**src/rtl/load_store_unit.sv**
```systemverilog
// load_store_unit
//   Memory-stage load/store unit. It turns byte/half/word loads and stores from
//   the EX/MEM register into aligned, word-addressed bus transactions with byte
//   enables. It stalls the pipeline until the bus acknowledges, then sign- or
//   zero-extends load data. Misaligned requests are flagged combinationally and
//   never reach the bus. A bus that does not answer within MAX_WAIT cycles
//   produces a one-cycle bus_err pulse.
//
// Ports
//   clk, rst                : clock (rising edge), synchronous active-low reset
//   mem_read, mem_write     : load / store request (store wins if both are high)
//   funct3, addr, wdata     : access size/sign, byte address, store data
//   rdata                   : registered, extended load result
//   stall                   : hold the upstream pipeline registers
//   misaligned              : combinational misaligned-access flag (IDLE only)
//   bus_err                 : registered one-cycle timeout pulse
//   bus_req, bus_we, bus_addr, bus_wdata, bus_be : registered bus request
//   bus_ack, bus_rdata      : bus completion and read word (same cycle)
module load_store_unit #(
    parameter int MAX_WAIT = 255
) (
    input  logic        clk,
    input  logic        rst,
    input  logic        mem_read,
    input  logic        mem_write,
    input  logic [2:0]  funct3,
    input  logic [31:0] addr,
    input  logic [31:0] wdata,
    output logic [31:0] rdata,
    output logic        stall,
    output logic        misaligned,
    output logic        bus_err,
    output logic        bus_req,
    output logic        bus_we,
    output logic [31:0] bus_addr,
    output logic [31:0] bus_wdata,
    output logic [3:0]  bus_be,
    input  logic        bus_ack,
    input  logic [31:0] bus_rdata
);

    typedef enum logic [1:0] {IDLE, REQ, DONE, ERR} state_t;

    // Access size derived from funct3[1:0]; 11 falls through to word.
    localparam logic [1:0] SZ_BYTE = 2'b00;
    localparam logic [1:0] SZ_HALF = 2'b01;

    // Last counter value before a timeout is declared.
    localparam logic [7:0] LAST_WAIT = 8'(MAX_WAIT - 1);

    state_t      state_q, state_d;
    logic [7:0]  cnt_q, cnt_d;
    logic        bus_req_q, bus_req_d;
    logic        bus_we_q, bus_we_d;
    logic [31:0] bus_addr_q, bus_addr_d;
    logic [31:0] bus_wdata_q, bus_wdata_d;
    logic [3:0]  bus_be_q, bus_be_d;
    logic        bus_err_q, bus_err_d;
    logic [31:0] rdata_q, rdata_d;
    logic [2:0]  f3_q, f3_d;
    logic [1:0]  off_q, off_d;

    logic        req;
    logic        is_mis;

    function automatic logic is_misaligned(input logic [2:0] f3, input logic [1:0] off);
        case (f3[1:0])
            SZ_BYTE: is_misaligned = 1'b0;
            SZ_HALF: is_misaligned = off[0];
            default: is_misaligned = (off != 2'b00);
        endcase
    endfunction

    function automatic logic [3:0] byte_enables(input logic [2:0] f3, input logic [1:0] off);
        case (f3[1:0])
            SZ_BYTE: byte_enables = 4'b0001 << off;
            SZ_HALF: byte_enables = 4'b0011 << off;
            default: byte_enables = 4'b1111;
        endcase
    endfunction

    // Replicate the store data across every lane so the enabled lanes always
    // carry the right bytes regardless of offset.
    function automatic logic [31:0] lane_wdata(input logic [2:0] f3, input logic [31:0] d);
        case (f3[1:0])
            SZ_BYTE: lane_wdata = {4{d[7:0]}};
            SZ_HALF: lane_wdata = {2{d[15:0]}};
            default: lane_wdata = d;
        endcase
    endfunction

    // Pick the addressed lane out of the bus word and extend it; funct3[2]
    // selects zero extension.
    function automatic logic [31:0] load_extend(input logic [2:0] f3, input logic [1:0] off,
                                                input logic [31:0] word);
        logic [31:0] sh;
        sh = word >> {off, 3'b000};
        case (f3[1:0])
            SZ_BYTE: load_extend = f3[2] ? {24'b0, sh[7:0]} : {{24{sh[7]}}, sh[7:0]};
            SZ_HALF: load_extend = f3[2] ? {16'b0, sh[15:0]} : {{16{sh[15]}}, sh[15:0]};
            default: load_extend = word;
        endcase
    endfunction

    assign req    = mem_read | mem_write;
    assign is_mis = is_misaligned(funct3, addr[1:0]);

    always_comb begin
        state_d     = state_q;
        cnt_d       = cnt_q;
        bus_req_d   = bus_req_q;
        bus_we_d    = bus_we_q;
        bus_addr_d  = bus_addr_q;
        bus_wdata_d = bus_wdata_q;
        bus_be_d    = bus_be_q;
        bus_err_d   = 1'b0;
        rdata_d     = rdata_q;
        f3_d        = f3_q;
        off_d       = off_q;
        stall       = 1'b0;
        misaligned  = 1'b0;

        case (state_q)
            IDLE: begin
                if (req) begin
                    if (is_mis) begin
                        misaligned = 1'b1;
                    end else begin
                        stall       = 1'b1;
                        bus_req_d   = 1'b1;
                        bus_we_d    = mem_write;
                        bus_addr_d  = {addr[31:2], 2'b00};
                        bus_be_d    = byte_enables(funct3, addr[1:0]);
                        bus_wdata_d = lane_wdata(funct3, wdata);
                        f3_d        = funct3;
                        off_d       = addr[1:0];
                        cnt_d       = 8'd0;
                        state_d     = REQ;
                    end
                end
            end
            REQ: begin
                stall = 1'b1;
                if (bus_ack) begin
                    bus_req_d = 1'b0;
                    if (!bus_we_q) begin
                        rdata_d = load_extend(f3_q, off_q, bus_rdata);
                    end
                    state_d = DONE;
                end else if (cnt_q == LAST_WAIT) begin
                    // bus_req has now been high for MAX_WAIT cycles.
                    bus_req_d = 1'b0;
                    bus_err_d = 1'b1;
                    if (!bus_we_q) begin
                        rdata_d = 32'd0;
                    end
                    state_d = ERR;
                end else begin
                    cnt_d = cnt_q + 8'd1;
                end
            end
            DONE:    state_d = IDLE;
            ERR:     state_d = IDLE;
            default: state_d = IDLE;
        endcase

        if (!rst) begin
            stall      = 1'b0;
            misaligned = 1'b0;
        end
    end

    always_ff @(posedge clk) begin
        if (!rst) begin
            state_q     <= IDLE;
            cnt_q       <= 8'd0;
            bus_req_q   <= 1'b0;
            bus_we_q    <= 1'b0;
            bus_addr_q  <= 32'd0;
            bus_wdata_q <= 32'd0;
            bus_be_q    <= 4'd0;
            bus_err_q   <= 1'b0;
            rdata_q     <= 32'd0;
            f3_q        <= 3'd0;
            off_q       <= 2'd0;
        end else begin
            state_q     <= state_d;
            cnt_q       <= cnt_d;
            bus_req_q   <= bus_req_d;
            bus_we_q    <= bus_we_d;
            bus_addr_q  <= bus_addr_d;
            bus_wdata_q <= bus_wdata_d;
            bus_be_q    <= bus_be_d;
            bus_err_q   <= bus_err_d;
            rdata_q     <= rdata_d;
            f3_q        <= f3_d;
            off_q       <= off_d;
        end
    end

    assign rdata     = rdata_q;
    assign bus_err   = bus_err_q;
    assign bus_req   = bus_req_q;
    assign bus_we    = bus_we_q;
    assign bus_addr  = bus_addr_q;
    assign bus_wdata = bus_wdata_q;
    assign bus_be    = bus_be_q;

endmodule

```
**config.mk**
```make
export PLATFORM = ihp-sg13g2
export DESIGN_NAME = load_store_unit
export DESIGN_NICKNAME = d
export VERILOG_FILES = /design/src/rtl/load_store_unit.sv
export SDC_FILE = /design/constraint.sdc
export NUM_CORES = 1
export LEC_CHECK = 0
export ABC_AREA = 1
export CAP_MARGIN = 20
export CORE_MARGIN = 25
export CORE_UTILIZATION = 50
export DETAILED_ROUTE_END_ITERATION = 16
export DONT_BUFFER_PORTS = 1
export HOLD_SLACK_MARGIN = 0.1
export PLACE_DENSITY = 0.68
export SYNTH_ARGS = -nofsm -noshare
export SYNTH_HDL_FRONTEND = slang
export SYNTH_SLANG_ARGS = --single-unit
```
**constraint.sdc**
```tcl
create_clock -name clk -period 2 [get_ports clk]
set_clock_uncertainty 0.15 [all_clocks]
set_input_delay 0.1 -clock clk [delete_from_list [all_inputs] [get_ports clk]]
set_output_delay 0.1 -clock clk [all_outputs]
set_load 0.01 [all_outputs]
```
==> results of run 1 <==
[final cells by class]
cell class / count / area, um2
sequential: 116 / 5680
fill: 781 / 4470
multi-input combinational: 483 / 4220
timing repair buffer: 275 / 3920
clock buffer: 49 / 1500
tie: 118 / 856
inverter: 89 / 517
clock inverter: 12 / 65.3
[routing by layer]
layer | up-vias | global-route usage | routed length, um
Metal1 | 3209 | - | -
Metal3 | 414 | 0.159 | 13900
Metal2 | 3249 | 0.298 | 18200
Metal5 | - | 0 | 7
Metal4 | 2 | 0.00732 | 2840
[worst paths after layout]
check,start,to
worst max-delay path,addr[1],bus_wdata[0]$_SDFFE_PN0P_
worst max register to register,state_q[0]$_SDFFE_PN0P_,bus_wdata[0]$_SDFFE_PN0P_
worst min register to register,cnt_q[1]$_SDFFE_PN0P_,cnt_q[1]$_SDFFE_PN0P_
worst min-delay path,funct3[1],cnt_q[6]$_SDFFE_PN0P_
[cells in the final DEF (no fill, tap or decap)]
| cell | count |
|---|---|
| nor2_1 | 23 |
| inv_1 | 95 |
| a22oi_1 | 7 |
| o21ai_1 | 93 |
| nor3_1 | 6 |
| a221oi_1 | 5 |
| a21oi_1 | 125 |
| nor3_2 | 2 |
| inv_8 | 1 |
| nand3_1 | 45 |
| tielo | 2 |
| a21o_1 | 7 |
| dlygate4sd3_1 | 208 |
| inv_2 | 2 |
| buf_16 | 16 |
| nor2b_2 | 1 |
| buf_8 | 33 |
| xnor2_1 | 2 |
| nand4_1 | 1 |
| dfrbpq_1 | 116 |
| inv_4 | 3 |
| buf_1 | 56 |
| tiehi | 116 |
| nand2b_1 | 11 |
| nand2_2 | 2 |
| buf_4 | 3 |
| nand2_1 | 141 |
| nor2_2 | 6 |
| nor2b_1 | 3 |
| a21oi_2 | 1 |
| mux2_1 | 2 |
| buf_2 | 8 |
[kinds of logic after synthesis]
group,after synthesis,share of synthesized area
AOI/OAI and AO/OA,238,0.203
xor gates and xnor gates,2,0.00264
buffers and inverters,144,0.0991
DFF,116,0.516
muxes,2,0.00330
other,2,0.00132
and+or+nand+nor,241,0.175
[through the flow]
stage          TNS [ns]  utilization  hold slack (ns)
4_1_cts               0        0.767           -0.276
5_1_grt          -0.272        0.789            0.105
2_1_floorplan         0            -           0.0530
3_3_place_gp          0        0.550           0.0673
6_report       -0.00693        0.789           0.0976
3_5_place_dp          0        0.550           0.0756
[worst max-delay path: cells and delay by family]
kind,cells,cell delay (ns)
AND/OR/NAND/NOR,3,0.27
buffers and inverters,5,1.50
AO/OA/AOI/OAI,3,0.24
[timing repair]
action | 4_1_cts | 5_1_grt
resized for setup | 0 | 13
setup buffers | 0 | 3
endpoints found under the setup margin | 0 | 18
endpoints found under the hold margin | 116 | 22
hold buffers | 186 | 25
[power by group]
group	total, mW	switching, mW	internal [mW]
combinational	0.909	0.432	0.477
sequential	3.52	0.143	3.38
clock	3.38	0.997	2.38
total	7.81	1.57	6.24
[state kept, by name, indices dropped and copies added (netlist names)]
signal and flops:
cnt_q 8, bus_addr 30, bus_err 1, bus_we 1
off_q 2, state_q 2, bus_wdata 32, rdata 32
bus_be 4, f3_q 3, bus_req 1
==> impl_metrics.csv, run 1 <==
group,metric,value,unit
grt,grt-ovfl-total,0,
floorplan,taps,0,
cells_and_area,final_area,0.0168,mm2
yosys,yosys-top-cells-area,"dfrbpq_1 52%, a21oi_1 10%, nand2_1 9.3%, o21ai_1 7.7%, inv_1 4.1%",
worst_setup_path,crit_path_end_kind,"flip-flop",
routing,vias,6874,
routing,dr.pass1.iters,7,
timing,drv_fanout,1,
yosys,avgSynthCellArea,14.8,um2
cells_and_area,finalNonFillerCells,1142,
yosys,synthTopCellsByCount,"141 x nand2_1, 125 x a21oi_1, 116 x dfrbpq_1",
floorplan,die_h,198,um
routing,wl_per_cell,30.6,um
yosys,synth_top_area_frac,0.516,
timing,relSlewSlack,0.878,
floorplan,die_w,198,um
routing,drt_iter0_drc,711,
pwr,p_leak,451,nW
worst_setup_path,path_max_fanout,8,
min_path,hold_path.class,"primary input to flip-flop",
cells_and_area,drive_gt1_frac,0.0683,
cells_and_area,nets,1236,
timing,finalWorstSetupSlack,-0.00693,ns
grt,grt_pass1_vias,6509,
yosys,synthesis.area,0.0110,mm2
outcome,status,"finished, violations left",
job,maxCapViolCount,0,
worst_setup_path,rr_worst_depth,8,
grt,grt_pass1_wl,49200,um
worst_setup_path,critPathMaxStageDelay,0.41,ns
clock_tree,cts_tree,"built",
routing,via_per_inst,6.02,
place,place.gp.congestion,0.574,
worst_setup_path,crit_arrival,2.09,ns
clock_tree,clock_path_buffers,3,
worst_setup_path,crit_path_frequent_cell,"dlygate4sd3_1",
floorplan,num_rows,38,
place,dp_slack,0.504,ns
pwr,irDropWorstVdd,0.00558,V
place,post-place-cells,863,
floorplan,die_area,0.0393,mm2
worst_setup_path,cp-start-kind,"primary input",
timing,slew_violations,0,
clock_tree,clock_sinks,116,
floorplan,initial_core_util,0.518,
timing,hold_violations,0,
clock_tree,clk_pin_slew,0.03,ns
clock_tree,htreeDepth,5,
yosys,yosysWarnings,1,
grt,antenna_found_initial,0,
worst_setup_path,regToRegSetupSlack,0.05,ns
timing,tightest_slew,0.305,ns
routing,drt_wl_total,34900,um
place,port_buffers,0,
timing,fmax,498,MHz
outcome,violations,"max-fanout violations, negative setup slack",
clock_tree,cts_buffers,49,
timing,setup_violations,1,
routing,drcViolationCount,0,
pwr,powerDensity,466,mW/mm2
pwr,total_power,7.81,mW
routing,ant_nets,0,
worst_setup_path,worstPathCellList,"dlygate4sd3_1 -> nor2_2 -> nor2_1 -> a21oi_2 -> nand2_2 -> buf_4 -> buf_1 -> o21ai_1 -> dlygate4sd3_1 -> a21oi_1 -> dlygate4sd3_1",
floorplan,coreArea,0.0212,mm2
yosys,yosysMostFrequentCell,"nand2_1",
floorplan,num_io_pins,209,
yosys,ys_seq_area_frac,0.516,
yosys,synth.distinct_cells,30,
cells_and_area,area_growth,52.3,%
place,dpl_cell_area,0.0117,mm2
timing,fin_crit,2.01,ns
clock_tree,insertion_delay,0.36,ns
yosys,synthFlopType,"dfrbpq_1",
yosys,postSynthCellCount,745,
worst_setup_path,cp_slowest_cell,"dlygate4sd3_1",
worst_setup_path,crit_required,2.09,ns
yosys,yosys.area.top_type,"dfrbpq_1",
cells_and_area,antenna_cells,0,
clock_tree,cts_root_buf,"buf_8",
grt,grt.total_usage,0.112,
yosys,synth-seq-cells,116,
min_path,whs_path_depth,7,
timing,post-route-period-util,1.00,
place,place.detailed.hpwl,21400,um
worst_setup_path,critPathKind,"primary input to flip-flop",
grt,grt_max_degree,39,
No activity file was read; power rests on OpenSTA's default activity.
==> run 2: changes to the inputs <==
--- a/config.mk
+++ b/config.mk
@@ -8,11 +8,12 @@
 export ABC_AREA = 1
 export CAP_MARGIN = 20
 export CORE_MARGIN = 25
-export CORE_UTILIZATION = 50
+export CORE_UTILIZATION = 55
 export DETAILED_ROUTE_END_ITERATION = 16
 export DONT_BUFFER_PORTS = 1
+export GPL_TIMING_DRIVEN = 0
 export HOLD_SLACK_MARGIN = 0.1
-export PLACE_DENSITY = 0.68
+export PLACE_DENSITY = 0.73
 export SYNTH_ARGS = -nofsm -noshare
 export SYNTH_HDL_FRONTEND = slang
 export SYNTH_SLANG_ARGS = --single-unit
==> run 2 against run 1 <==
  * The run ends with max-fanout violations unresolved
  * Sequential power about the same
  * Final cell count rose by 1.2%
  * Worst hold slack gained 0.026 ns
  * Final area is 0.13% lower
  * Register-to-register slack better by 0.02 ns
  * Wire length up 8.8%
  * Sequential cell count unchanged
  * Worst setup slack better by 0.026 ns
  * Utilization rose by 6.2 points
  * Count of clock-buffer cells in the layout unchanged
  * Via count is 4.4% higher
  * Combinational power grew 5.3%
  * Critical path type unchanged
==> impl_metrics.csv, run 2 (same netlist as run 1, synthesis figures left out) <==
group,metric,value,unit
clock_tree,clock_sinks,116,
routing,drcViolationCount,0,
cells_and_area,finalNonFillerCells,1156,
routing,wl_per_cell,32.9,um
floorplan,die_w,191,um
routing,drt_iter0_drc,791,
timing,tns,0,ns
cells_and_area,fin_util,0.851,
timing,fin_crit,1.98,ns
cells_and_area,final_area,0.0167,mm2
clock_tree,clock_path_buffers,3,
floorplan,die_area,0.0367,mm2
floorplan,die_h,191,um
worst_setup_path,rr_worst_depth,10,
worst_setup_path,crit_path_end_kind,"flip-flop",
clock_tree,cts_root_buf,"buf_8",
pwr,powerDensity,470,mW/mm2
outcome,violations,"max-fanout violations",
clock_tree,cts_buffers,49,
grt,antenna_found_initial,0,
routing,metal3_wirelength,14700,um
timing,tightest_slew,0.231,ns
timing,post-route-period-util,0.990,
floorplan,taps,0,
cells_and_area,area_growth,52.1,%
routing,wl_metal4,3910,um
worst_setup_path,cp-start-kind,"primary input",
timing,drv_fanout,1,
routing,via_per_inst,6.21,
routing,vias,7178,
floorplan,num_io_pins,209,
worst_setup_path,crit_path_frequent_cell,"buf_2",
worst_setup_path,cp.depth,13,
place,dp_slack,0.244,ns
worst_setup_path,crit_family,"buffers and inverters",
routing,wl_metal2,19300,um
routing,dr.pass1.iters,5,
timing,fmax,505,MHz
grt,grt_pass1_vias,6934,
worst_setup_path,worstPathCellList,"dlygate4sd3_1 -> buf_8 -> nor2b_2 -> a21oi_2 -> nand2_2 -> buf_4 -> buf_8 -> buf_2 -> buf_2 -> buf_2 -> o21ai_1 -> dlygate4sd3_1 -> a21oi_1",
place,dpl_cell_area,0.0122,mm2
place,place.gp.congestion,0.575,
place,place.detailed.hpwl,23700,um
floorplan,coreArea,0.0197,mm2
cells_and_area,final_cell_mix,"176 x dlygate4sd3_1, 141 x nand2_1, 124 x a21oi_1",
clock_tree,insertion_delay,0.36,ns
cells_and_area,nets,1250,
timing,slew_violations,0,
timing,setup_violations,0,
job,maxCapViolCount,0,
min_path,hold_path.class,"primary input to flip-flop",
grt,grt_max_degree,17,
routing,drt_wl_total,38000,um
routing,ant_nets,0,
worst_setup_path,crit_arrival,2.06,ns
worst_setup_path,path_max_fanout,8,
clock_tree,clk_pin_slew,0.02,ns
place,post-place-cells,907,
timing,hold_violations,0,
timing,finalWorstSetupSlack,0.0192,ns
grt,grt.total_usage,0.137,
timing,relSlewSlack,0.908,
clock_tree,htreeDepth,5,
place,port_buffers,0,
floorplan,initial_core_util,0.560,
worst_setup_path,cp_slowest_cell,"dlygate4sd3_1",
cells_and_area,layout_commonest_cell,"dlygate4sd3_1",
worst_setup_path,crit_buf_inv,8,
outcome,status,"finished, violations left",
worst_setup_path,critPathMaxStageDelay,0.43,ns
pwr,irDropWorstVdd,0.00636,V
floorplan,num_rows,37,
pwr,p_leak,357,nW
grt,grt_pass1_wl,55500,um
worst_setup_path,crit_required,2.08,ns
min_path,whs_path_depth,3,
cells_and_area,antenna_cells,0,
grt,grt-ovfl-total,0,
worst_setup_path,critPathKind,"primary input to flip-flop",
cells_and_area,drive_gt1_frac,0.0908,
clock_tree,cts_tree,"built",
-- run 2: changes by cell type in the layout (fill, tap and decap cells not counted) --
cell / change
a21oi_1: -1
a21oi_2: +1
buf_1: +20
buf_2: +15
buf_4: +5
buf_8: +6
dlygate4sd3_1: -32
-- run 2: cell type report --
cell class / count / area, um2
clock buffer: 49 / 1500
timing repair buffer: 235 / 3330
buffer: 54 / 566
inverter: 89 / 517
sequential: 116 / 5680
multi-input combinational: 483 / 4220
tie: 118 / 856
clock inverter: 12 / 65.3
fill: 639 / 2930
-- run 2: path summary, 6_finish.rpt --
check / start / end / slack (ns)
worst max-delay path: funct3[0] / bus_addr[19]$_SDFFE_PN0P_ / 0.02
worst min-delay path: addr[26] / bus_addr[26]$_SDFFE_PN0P_ / 0.12
worst max register to register: state_q[1]$_SDFFE_PN0P_ / bus_addr[19]$_SDFFE_PN0P_ / 0.07
worst min register to register: cnt_q[3]$_SDFFE_PN0P_ / cnt_q[3]$_SDFFE_PN0P_ / 0.16
-- run 2: what timing repair did --
item / 4_1_cts / 5_1_grt
setup endpoints to repair: 0 / 23
hold buffers: 181 / 0
gates resized for setup: 0 / 10
endpoints found under the hold margin: 116 / 0
setup buffers: 0 / 13
-- run 2: tightest hold or removal path: cells and delay by family --
kind	cells	cell delay, ns
buf+inv	1	0.36
compound gates	2	0.11
-- run 2: report_power, final --
group          internal (mW)  switching (mW)  total, mW
sequential              3.38           0.145       3.52
clock                   2.38            1.01       3.40
combinational          0.468           0.489      0.957
total                   6.23            1.65       7.88
-- run 2: metal layers --
metal   vias up  track usage  part of all wire
Metal1     3245            -                 -
Metal2     3385        0.371              0.51
Metal3      531        0.184              0.39
Metal4       17       0.0180              0.10
Metal5        -            0            0.0010
-- run 2: through the flow --
stage / hold WS, ns / power (mW)
2_1_floorplan: 0.0530 / 3.91
3_3_place_gp: 0.0653 / 4.06
3_5_place_dp: 0.0656 / 4.12
4_1_cts: 0.101 / 7.76
5_1_grt: 0.119 / 8.10
6_report: 0.123 / 7.88
